File: config.mk
export PLATFORM = asap7
export DESIGN_NAME = raster_pixel_averager
export DESIGN_NICKNAME = d
export VERILOG_FILES = /design/src/rtl/raster_pixel_averager.sv
export SDC_FILE = /design/constraint.sdc
export NUM_CORES = 1
export LEC_CHECK = 0
export ABC_AREA = 1
export BUFFER_PORTS_ARGS = -buffer_cell BUFx2_ASAP7_75t_R
export CAP_MARGIN = 25
export CORE_MARGIN = 1
export CORE_UTILIZATION = 45
export CORNER = BC
export DETAILED_ROUTE_END_ITERATION = 10
export RECOVER_POWER = 25
export SETUP_SLACK_MARGIN = 15.0
export SLEW_MARGIN = 20
export SYNTH_ARGS = -nofsm -noshare
export SYNTH_HDL_FRONTEND = slang
export SYNTH_SLANG_ARGS = --single-unit
File: constraint.sdc
# times in ps, capacitances in fF
create_clock -name i_clk -period 235 [get_ports i_clk]
set_input_delay 23.5 -clock i_clk [delete_from_list [all_inputs] [get_ports i_clk]]
set_output_delay 23.5 -clock i_clk [all_outputs]
set_load 2 [all_outputs]
File: src/rtl/raster_pixel_averager.sv
// rtl/raster_pixel_averager.sv - averages 2^AVG_SHIFT signed samples per pixel and hands pixels to the RAM shim
//
// Purpose: upstream stage of the raster RAM shim. Samples are summed into a
// widened accumulator; every 2^AVG_SHIFT samples the scaled sum is presented
// on o_data with o_commit held until the shim answers on i_finished. Pixels
// are counted per line and o_line_done pulses once the last pixel of a line
// has been released.
//
// Optional feature macro: RASTER_AVG_ROUND_EN
//   defined     : round half up, data = (sum + 2^(AVG_SHIFT-1)) >>> AVG_SHIFT
//   not defined : floor,         data = sum >>> AVG_SHIFT
//
// Ports:
//   i_clk          in   1        clock
//   i_rst          in   1        asynchronous active-high reset
//   i_sample       in   DAT_WID  signed ADC sample
//   i_sample_valid in   1        i_sample valid this cycle
//   i_arm          in   1        start one line (IDLE only)
//   o_data         out  DAT_WID  signed pixel value
//   o_commit       out  1        write request to the RAM shim
//   i_finished     in   1        RAM shim has completed the write
//   o_busy         out  1        high in every state except IDLE
//   o_line_done    out  1        one-cycle pulse after the last pixel of a line
//   o_dropped      out  1        sticky: sample seen in COMMIT/RELEASE
module raster_pixel_averager #(
  parameter int DAT_WID      = 24,
  parameter int AVG_SHIFT    = 2,
  parameter int PIX_CNT_WID  = 12,
  parameter int PIX_PER_LINE = 256
) (
  input  logic               i_clk,
  input  logic               i_rst,
  input  logic [DAT_WID-1:0] i_sample,
  input  logic               i_sample_valid,
  input  logic               i_arm,
  output logic [DAT_WID-1:0] o_data,
  output logic               o_commit,
  input  logic               i_finished,
  output logic               o_busy,
  output logic               o_line_done,
  output logic               o_dropped
);

  localparam int SUM_W = DAT_WID + AVG_SHIFT;
  // Keep at least one bit so AVG_SHIFT=0 still elaborates; the counter then
  // stays at 0 and every sample is the last of its pixel.
  localparam int CNT_W = (AVG_SHIFT > 0) ? AVG_SHIFT : 1;
  localparam logic [CNT_W-1:0]       LAST_CNT = CNT_W'((1 << AVG_SHIFT) - 1);
  localparam logic [PIX_CNT_WID-1:0] LINE_END = PIX_CNT_WID'(PIX_PER_LINE);
`ifdef RASTER_AVG_ROUND_EN
  // Half an LSB of the output; evaluates to 0 when AVG_SHIFT=0.
  localparam logic signed [SUM_W-1:0] RND = SUM_W'((1 << AVG_SHIFT) >> 1);
`else
  localparam logic signed [SUM_W-1:0] RND = '0;
`endif

  typedef enum logic [1:0] {
    S_IDLE    = 2'd0,
    S_ACCUM   = 2'd1,
    S_COMMIT  = 2'd2,
    S_RELEASE = 2'd3
  } state_t;

  state_t                    r_state,     w_state_nxt;
  logic signed [SUM_W-1:0]   r_acc,       w_acc_nxt;
  logic [CNT_W-1:0]          r_smp_cnt,   w_smp_cnt_nxt;
  logic [PIX_CNT_WID-1:0]    r_pix_cnt,   w_pix_cnt_nxt;
  logic [DAT_WID-1:0]        r_data,      w_data_nxt;
  logic                      r_commit,    w_commit_nxt;
  logic                      r_line_done, w_line_done_nxt;
  logic                      r_dropped,   w_dropped_nxt;

  logic signed [SUM_W-1:0]   w_sample_ext;
  logic signed [SUM_W-1:0]   w_sum;
  logic signed [SUM_W-1:0]   w_rounded;
  logic signed [SUM_W-1:0]   w_scaled;
  logic                      w_last_smp;

  // The widened accumulator cannot overflow over 2^AVG_SHIFT samples, and
  // adding RND to a full-scale sum still fits, so no saturation is needed.
  assign w_sample_ext = SUM_W'($signed(i_sample));
  assign w_sum        = r_acc + w_sample_ext;
  assign w_rounded    = w_sum + RND;
  assign w_scaled     = w_rounded >>> AVG_SHIFT;
  assign w_last_smp   = (r_smp_cnt == LAST_CNT);

  always_ff @(posedge i_clk or posedge i_rst) begin
    if (i_rst) begin
      r_state     <= S_IDLE;
      r_acc       <= '0;
      r_smp_cnt   <= '0;
      r_pix_cnt   <= '0;
      r_data      <= '0;
      r_commit    <= 1'b0;
      r_line_done <= 1'b0;
      r_dropped   <= 1'b0;
    end else begin
      r_state     <= w_state_nxt;
      r_acc       <= w_acc_nxt;
      r_smp_cnt   <= w_smp_cnt_nxt;
      r_pix_cnt   <= w_pix_cnt_nxt;
      r_data      <= w_data_nxt;
      r_commit    <= w_commit_nxt;
      r_line_done <= w_line_done_nxt;
      r_dropped   <= w_dropped_nxt;
    end
  end

  always_comb begin
    w_state_nxt     = r_state;
    w_acc_nxt       = r_acc;
    w_smp_cnt_nxt   = r_smp_cnt;
    w_pix_cnt_nxt   = r_pix_cnt;
    w_data_nxt      = r_data;
    w_commit_nxt    = r_commit;
    w_line_done_nxt = 1'b0;
    w_dropped_nxt   = r_dropped;

    case (r_state)
      S_IDLE: begin
        if (i_arm) begin
          w_acc_nxt     = '0;
          w_smp_cnt_nxt = '0;
          w_pix_cnt_nxt = '0;
          w_dropped_nxt = 1'b0;
          w_state_nxt   = S_ACCUM;
        end
      end

      S_ACCUM: begin
        if (i_sample_valid) begin
          if (w_last_smp) begin
            w_data_nxt    = w_scaled[DAT_WID-1:0];
            w_commit_nxt  = 1'b1;
            w_acc_nxt     = '0;
            w_smp_cnt_nxt = '0;
            w_state_nxt   = S_COMMIT;
          end else begin
            w_acc_nxt     = w_sum;
            w_smp_cnt_nxt = r_smp_cnt + 1'b1;
          end
        end
      end

      S_COMMIT: begin
        if (i_sample_valid) begin
          w_dropped_nxt = 1'b1;
        end
        if (i_finished) begin
          w_commit_nxt  = 1'b0;
          w_pix_cnt_nxt = r_pix_cnt + 1'b1;
          w_state_nxt   = S_RELEASE;
        end
      end

      S_RELEASE: begin
        // A sample on the edge that leaves RELEASE is still a drop.
        if (i_sample_valid) begin
          w_dropped_nxt = 1'b1;
        end
        if (!i_finished) begin
          if (r_pix_cnt == LINE_END) begin
            w_line_done_nxt = 1'b1;
            w_state_nxt     = S_IDLE;
          end else begin
            w_state_nxt     = S_ACCUM;
          end
        end
      end

      default: begin
        w_state_nxt = S_IDLE;
      end
    endcase
  end

  assign o_data      = r_data;
  assign o_commit    = r_commit;
  assign o_busy      = (r_state != S_IDLE);
  assign o_line_done = r_line_done;
  assign o_dropped   = r_dropped;

endmodule

==> out/results.txt, run 1 <==
PwrDens: 34500 nW/µm²
Global-route wire length before repair: 2750 µm
DRT Pass-1 Iters: 4
Setup Viol. Count Final: 0
CTS buffer count: 9
Routability congestion estimate from global placement: 0.601
Sequential-to-total area share from yosys stat: 0.315
Synth-to-layout area growth: 19.6%
Port-buffer cells: 56
Cells along the critical path: XNOR2x2 -> BUFx3 -> NAND3x1 -> OAI21x1 -> NAND2x1 -> AOI21x1 -> XOR2x2 -> AOI21x1
Layout filler cell count: 1018
Ant diodes: 0
Via count: 5954
Root Buffer: BUFx4
Core area: 179 µm²
LEAKAGE: 53.5 nW
CP startpoint kind: flop
Final period demand of the worst path: 220 ps
CTS tree: built
Crit share post-route: 0.936
IO Count: 57
Largest net degree at the start of global routing: 30
Worst Path Arrival: 254 ps
Peak supply drop: 6.89 mV
Slew headroom: 0.443
Commonest cells after routing, fill and taps aside: 130 x INVx1, 105 x NOR2x1, 78 x NAND2x1
Crit path buf inv count: 1
Hold WS: 7.08 ps
Syn Inst Count: 672
Avg Cell Area, Syn: 0.123 µm²
Total GRT Usage: 0.0881
Sinks on Clock Net: 69
Final WS setup: 15.1 ps
Clock skew: 3.53 ps
Row count: 49
Status: complete, no violations
Post-route cell area: 99.2 µm²
Via density per instance: 6.25
Die width: 15.6 µm
Post-Route Setup TNS: 0 ps
Die Area: 243 µm²
CP required: 269 ps
Top Family by Delay on Critical Path: XOR/XNOR gates
Net count, final: 879
Synth Register Bits: 69
Pre-CTS setup slack: 11.2 ps
Initial Utilization: 0.464
Most Frequent Cell on Critical Path: AOI21x1
CP Max Fanout: 5
Slowest CP cell: DFFASRHQNx1
Final wirelength: 1720 µm
Max stage delay on crit path: 58 ps
Die Ht: 15.6 µm
CTS max path bufs: 2
Synth warnings: 1
Clock latency on the worst-skew pair: 49 ps
Multi-input logic area: 50.4 µm²
Post-DP HPWL: 1370 µm
Synth Cell Area: 82.9 µm²
Hold Path Class: in2reg
Crit path capture type: flop
Fmax: 4550 MHz
Routed len/inst: 1.80 µm
Max Cap Viol: 0
Count of cell types in the netlist: 33
Hold Vio Cnt, Final: 0
Crit Path Class: reg2reg
DP Area: 93.7 µm²
Final Max Tran Viols: 0
H-tree Lvls: 3
GRT overflow: 0
Initial DRC count: 88
Register Area: 26.2 µm²
Number of global-route vias before repair: 5688
Post-DRT Antenna Nets: 0
Worst slew pin tran: 178 ps
Commonest non-fill, non-tap cell in the layout: INVx1
Drt drc: 0
RSZ-0062 raised after global routing: true
Share of post-route cells with drive strength above 1: 0.260
Clock Pin Slew Worst Setup and Hold Paths: 18 ps
[metrics by stage]
step,utilization,power [mW],cells
after floorplan,-,2.61,740
final,0.555,3.42,953
after detailed placement,0.525,2.94,900
after global routing,0.555,3.56,953
after global placement,0.525,2.93,900
after CTS,0.546,3.36,938
[worst min-delay path, delay by kind of cell]
kind	cells	cell delay, ps
buffers and inverters	2	25
AO/OA/AOI/OAI	1	19
[worst paths after layout]
kind,endpoint,slack (ps),depth (start not counted),startpoint
setup / recovery,o_data[22],15,8,r_acc[5]
hold / removal,r_state[1],7,3,i_finished
setup reg to reg,o_data[22],15,8,r_acc[5]
hold reg to reg,o_commit,39,1,o_commit
max in group asynchronous,o_data[4],103,4,i_rst
min in group asynchronous,r_acc[14],30,3,i_rst
[state kept, by name (all words and copies together) (netlist names)]
name / flops
o_commit: 1
o_data: 24
o_dropped: 1
o_line_done: 1
r_acc: 26
r_pix_cnt: 12
r_smp_cnt: 2
r_state: 2
[layer usage]
| metal | global-route usage | wire (µm) | share of wire | vias to the layer above |
|---|---|---|---|---|
| M1 | - | - | - | 2386 |
| M2 | 0.214 | 718 | 0.42 | 3281 |
| M3 | 0.171 | 820 | 0.48 | 241 |
| M4 | 0.0219 | 132 | 0.077 | 46 |
| M5 | 0.0236 | 46 | 0.027 | 0 |
| M6 | 0 | 0 | 0 | 0 |
| M7 | 0 | 0 | 0 | - |
[kinds of logic after synthesis]
kind of cell              share of synthesized area
other                                      0.000527
buffers and inverters                        0.0824
DFF                                           0.315
and+or+nand+nor                               0.259
xor gates and xnor gates                      0.110
AOI/OAI and AO/OA                             0.233
[cells in the mapped netlist]
master / n / area, µm²
AND2x2: 7 / 0.612
AND3x1: 11 / 0.962
AND4x1: 2 / 0.204
AND5x1: 1 / 0.117
AO21x1: 25 / 2.19
AO221x1: 1 / 0.146
AO22x1: 3 / 0.394
AO32x1: 7 / 0.816
AOI21x1: 58 / 6.77
AOI22x1: 1 / 0.146
BUFx2: 9 / 0.656
BUFx3: 2 / 0.175
BUFx6f: 1 / 0.146
DFFASRHQNx1: 69 / 26.2
INVx1: 130 / 5.69
INVx2: 3 / 0.175
NAND2x1: 83 / 7.26
NAND2x2: 3 / 0.437
NAND3x1: 3 / 0.481
NAND3x2: 1 / 0.292
NOR2x1: 109 / 9.54
NOR2x2: 3 / 0.437
NOR3x1: 4 / 0.642
NOR3x2: 1 / 0.292
OA211x2: 1 / 0.117
OA21x2: 8 / 0.816
OAI21x1: 59 / 6.88
OAI22x1: 7 / 1.02
OR2x2: 1 / 0.0875
OR5x1: 1 / 0.117
TIEHIx1: 1 / 0.0437
XNOR2x2: 20 / 3.21
XOR2x2: 37 / 5.93
[report_power, final]
| group | total (mW) | leakage (nW) | internal, mW | switching (mW) |
|---|---|---|---|---|
| sequential | 0.784 | 7.73 | 0.655 | 0.129 |
| combinational | 2.31 | 44.4 | 0.995 | 1.31 |
| clock | 0.330 | 1.37 | 0.155 | 0.175 |
[area by class of cell]
| type | count | area share |
|---|---|---|
| multi-input combinational | 457 | 0.509 |
| inverter | 133 | 0.0591 |
| sequential | 69 | 0.264 |
| tap | 98 | 0.0288 |
| clock buffer | 12 | 0.0141 |
| clock inverter | 4 | 0.00353 |
| timing repair buffer | 111 | 0.0917 |
| tie | 69 | 0.0304 |
[timing repair]
| action | in CTS | in global routing |
|---|---|---|
| hold buffers | 5 | 0 |
| setup buffers | 17 | 15 |
| pin swaps | 9 | 21 |
| setup endpoints to repair | 19 | 30 |
| endpoints found under the hold margin | 29 | 0 |
| gates resized for setup | 2 | 8 |
Power figures use the tool's default switching activity.
==> run 2: changes to the inputs <==
HOLD_SLACK_MARGIN = 15.0   (was default)
clock period = 218 ps   (was 235 ps; I/O delays follow)
==> run 2 against run 1 <==
Against the previous run: the run now ends with setup timing unresolved; global-route usage hardly changed; wire length is 0.93% lower; clock power is 7.9% higher; critical path depth is 1 higher; non-clock buffer count is 21 higher; final cell count is 2.2% higher; sequential power is 8.0% higher; total power is 11% higher.
==> out/results.txt, run 2 (synthesized netlist as in run 1, its figures left out) <==
Peak supply drop: 7.56 mV
CP Max Fanout: 6
Clock skew: 3.53 ps
Crit share post-route: 1.02
IO Count: 57
Worst reg2reg endpoint: o_data[15]
Routability congestion estimate from global placement: 0.576
Commonest cells after routing, fill and taps aside: 120 x INVx1, 101 x NOR2x1, 74 x NAND2x1
Root Buffer: BUFx4
CTS buffer count: 9
Clock Pin Slew Worst Setup and Hold Paths: 19 ps
Crit path capture type: flop
R2r worst-path depth: 9
Failing checks: setup timing
GRT overflow: 0
Via count: 5958
Die Area: 243 µm²
M4 wire length: 117 µm
Status: finished with violations
DRT Pass-1 Iters: 2
Global-route wire length before repair: 2780 µm
CP required: 252 ps
Hold Vio Cnt, Final: 0
Worst R2R Start: r_acc[1]
Biggest register: r_acc
Die Ht: 15.6 µm
Row count: 49
Net count, final: 900
Max Cap Viol: 0
Commonest non-fill, non-tap cell in the layout: INVx1
CP startpoint kind: flop
Routed M3 length: 818 µm
Core area: 179 µm²
LEAKAGE: 55.8 nW
Sinks on Clock Net: 69
Post-DRT Antenna Nets: 0
Final WS setup: -4.22 ps
PwrDens: 37300 nW/µm²
Hold WS: 16.5 ps
Worst slew pin tran: 128 ps
WL M2: 727 µm
Fmax: 4500 MHz
Die width: 15.6 µm
Total GRT Usage: 0.0882
Ant diodes: 0
Via density per instance: 6.12
Setup Viol. Count Final: 3
Initial Utilization: 0.464
Largest net degree at the start of global routing: 34
R2R Setup Slk: -4 ps
Crit Path Class: reg2reg
Synth-to-layout area growth: 22.6%
Final period demand of the worst path: 222 ps
CTS max path bufs: 2
Initial DRC count: 52
Max reg flops: 26
Routed len/inst: 1.75 µm
Hold Path Class: in2reg
Port-buffer cells: 56
Worst Path Arrival: 256 ps
H-tree Lvls: 3
Min-delay src: i_arm
Design Power: 3.79 mW
Hold Crit Endpoint: r_pix_cnt[11]
Final wirelength: 1700 µm
Slew headroom: 0.599
Clock latency on the worst-skew pair: 48 ps
Post-Route Setup TNS: -8.62 ps
Post-DP HPWL: 1390 µm
Drt drc: 0
Hold depth: 5
Number of global-route vias before repair: 5644
CTS tree: built
Share of post-route cells with drive strength above 1: 0.301
RSZ-0062 raised after global routing: true
Final Max Tran Viols: 0
run 2: worst max-delay path: stages (launching register included):
cell	delay, ps
DFFASRHQNx1	59
NOR2x1	20
BUFx3	18
AOI21x1	10
OAI21x1	15
AOI21x1	18
OAI21x1	16
AOI21x1	12
XNOR2x2	28
AOI21x1	9
run 2: worst max path at each step:
stage                         end  slack, ps        from  cells after the start
floorplan           r_pix_cnt[11]        0.3  r_state[1]                      8
global placement       o_data[12]       -0.6   r_acc[10]                      9
detailed placement     o_data[12]         -2   r_acc[10]                      9
CTS                    o_data[22]        0.8    r_acc[1]                      9
global route           o_data[15]        -10    r_acc[1]                      9
finish                 o_data[15]         -4    r_acc[1]                      9
run 2: what timing repair did:
action | CTS | global route
endpoints found under the setup margin | 40 | 50
pin swaps | 37 | 42
hold endpoints to repair | 24 | 0
hold buffers | 11 | 0
gates resized for setup | 5 | 16
setup buffers | 26 | 12
run 2: cell type report:
cell class	instances	area (µm²)
clock buffers	12	1.40
well taps	98	2.86
repair buffers	132	10.8
flip-flops and latches	69	26.2
fillers	1000	77.0
tie cells	69	3.02
inverters	133	6.01
clock inverters	4	0.350
multi-input cells	457	51.1
run 2: through the flow:
stage                     setup slack (ps)  instance area, µm²  instances  utilization
after floorplan                      0.295                86.5        740            -
after detailed placement             -2.40                95.0        909        0.532
after CTS                            0.826                 100        962        0.560
final                                -4.22                 102        974        0.569
after global placement              -0.619                95.0        909        0.532
after global routing                 -10.2                 102        974        0.569
run 2: where the power goes:
group / total (mW) / switching, mW / internal (mW)
combinational: 2.59 / 1.46 / 1.13
sequential: 0.847 / 0.142 / 0.706
clock: 0.356 / 0.189 / 0.167
run 2: metal layers:
metal	up-vias	track usage	part of all wire
M2	3280	0.216	0.43
M3	208	0.173	0.48
M4	41	0.0216	0.069
M1	2429	-	-
M6	0	0	0
M5	0	0.0196	0.023
M7	-	0	0
==> run 3: changes to the inputs <==
CTS_BUF_LIST = BUFx8_ASAP7_75t_R   (was default)
TNS_END_PERCENT = 5   (was default)
==> run 3 against run 2 <==
Against the previous run: the flow now finishes without violations; sequential power is 2% higher; final cell count shrank 1.8%; critical endpoint is now r_acc[19]; setup slack improved by 4.8 ps; die area unchanged; wire length decreased by 0.65%; largest cell class unchanged; via count fell by 0.22%.
==> out/results.txt, run 3 (synthesized netlist as in run 1, its figures left out) <==
Die Area: 243 µm²
Initial DRC count: 134
Ant diodes: 0
Die width: 15.6 µm
CTS tree: built
Share of post-route cells with drive strength above 1: 0.272
Routed M3 length: 807 µm
DRT Pass-1 Iters: 3
Worst Path Arrival: 244 ps
Setup Viol. Count Final: 0
Final WS setup: 0.572 ps
Number of global-route vias before repair: 5754
Drt drc: 0
Cells along the critical path: XNOR2x2 -> BUFx3 -> AOI21x1 -> NOR2x1 -> NAND2x1 -> NOR2x1 -> NOR2x1 -> XNOR2x2 -> OAI21x1
Largest net degree at the start of global routing: 26
Crit Path Class: reg2reg
Global-route wire length before repair: 2740 µm
Slowest CP cell: DFFASRHQNx1
Row count: 49
Via density per instance: 6.22
Port-buffer cells: 56
Sinks on Clock Net: 69
M4 wire length: 111 µm
CTS buffer count: 9
Commonest cells after routing, fill and taps aside: 125 x INVx1, 106 x NOR2x1, 76 x NAND2x1
Net count, final: 882
CP required: 245 ps
Clock Pin Slew Worst Setup and Hold Paths: 12 ps
Commonest non-fill, non-tap cell in the layout: INVx1
Core area: 179 µm²
Post-DP HPWL: 1390 µm
Layout filler cell count: 1006
CP startpoint kind: flop
Hold Path Class: in2reg
Biggest register: r_acc
GRT overflow: 0
Peak supply drop: 8.72 mV
Final Max Tran Viols: 0
Status: complete, no violations
Cell Count, Final, Fillers Out: 956
H-tree Lvls: 3
CTS max path bufs: 2
Post-DRT Antenna Nets: 0
WL M2: 718 µm
Multi-input logic area: 50.6 µm²
Register Area: 26.2 µm²
Max reg flops: 26
DP Cell Count: 924
Crit share post-route: 0.997
Pre-CTS setup slack: 0.0819 ps
Final period demand of the worst path: 217 ps
RSZ-0062 raised after global routing: true
Fmax: 4600 MHz
Max stage delay on crit path: 53 ps
Hold WS: 19.4 ps
Die Ht: 15.6 µm
Clock skew: 2.70 ps
Root Buffer: BUFx8
Synth-to-layout area growth: 20.7%
Clock latency on the worst-skew pair: 42 ps
Final Util: 0.561
PwrDens: 37500 nW/µm²
Final wirelength: 1690 µm
Initial Utilization: 0.464
Worst slew pin tran: 178 ps
Slew headroom: 0.443
LEAKAGE: 54.3 nW
Most Frequent Cell on Critical Path: NOR2x1
Via count: 5945
IO Count: 57
Routability congestion estimate from global placement: 0.578
CP Max Fanout: 4
Total GRT Usage: 0.0880
Routed len/inst: 1.77 µm
Hold Vio Cnt, Final: 0
Max Cap Viol: 0
Crit path capture type: flop
-- run 3: cell count changes in the layout (fill, tap and decap cells not counted), sizes merged --
cell	previous run	this run
BUF	144	124
INV	137	139
-- run 3: layout make-up --
class                      instances  share of cell area
sequential                        69               0.261
clock buffer                      10              0.0175
inverter                         133              0.0593
clock inverter                     6             0.00451
tap                               98              0.0285
tie                               69              0.0301
multi-input combinational        457               0.506
timing repair buffer             114              0.0933
-- run 3: worst paths after layout --
kind	from	end	slack, ps	cells after the start
hold reg to reg	o_commit	o_commit	39	1
max in group asynchronous	i_rst	o_data[20]	85	5
hold / removal	i_sample[1]	r_acc[1]	19	4
min in group asynchronous	i_rst	o_data[12]	42	4
setup reg to reg	r_acc[2]	r_acc[19]	0.6	9
setup / recovery	r_acc[2]	r_acc[19]	0.6	9
-- run 3: critical path: cells and delay by family (launching register included) --
kind,cells,cell delay [ps]
flip-flops,1,53
AND/OR/NAND/NOR,4,48
AO/OA/AOI/OAI,2,22
XOR/XNOR,2,61
buffers and inverters,1,16
-- run 3: metrics by stage --
step	cell area [µm²]	setup TNS (ps)	power (mW)
floorplan	86.0	0	2.81
global placement	95.9	0	3.26
detailed placement	95.9	0	3.27
CTS	99.3	0	3.73
global route	100	-87.6	3.91
finish	100	0	3.76
-- run 3: report_power, final --
group	leakage, nW	internal [mW]	total [mW]	switching [mW]
logic	44.8	1.08	2.48	1.41
clock network	1.83	0.220	0.417	0.197
registers	7.73	0.709	0.860	0.151
-- run 3: layer usage --
layer,global-route usage,up-vias
M2,0.216,3286
M6,0,0
M4,0.0192,39
M7,0,-
M3,0.169,225
M5,0.0273,2
M1,-,2393
-- run 3: repair_timing --
item                                    in CTS  in global routing
setup buffers                                7                  2
endpoints found under the setup margin      43                 51
endpoints found under the hold margin       29                  0
hold buffers                                 7                  0
gates resized for setup                      2                 17
pin swaps                                   12                 26
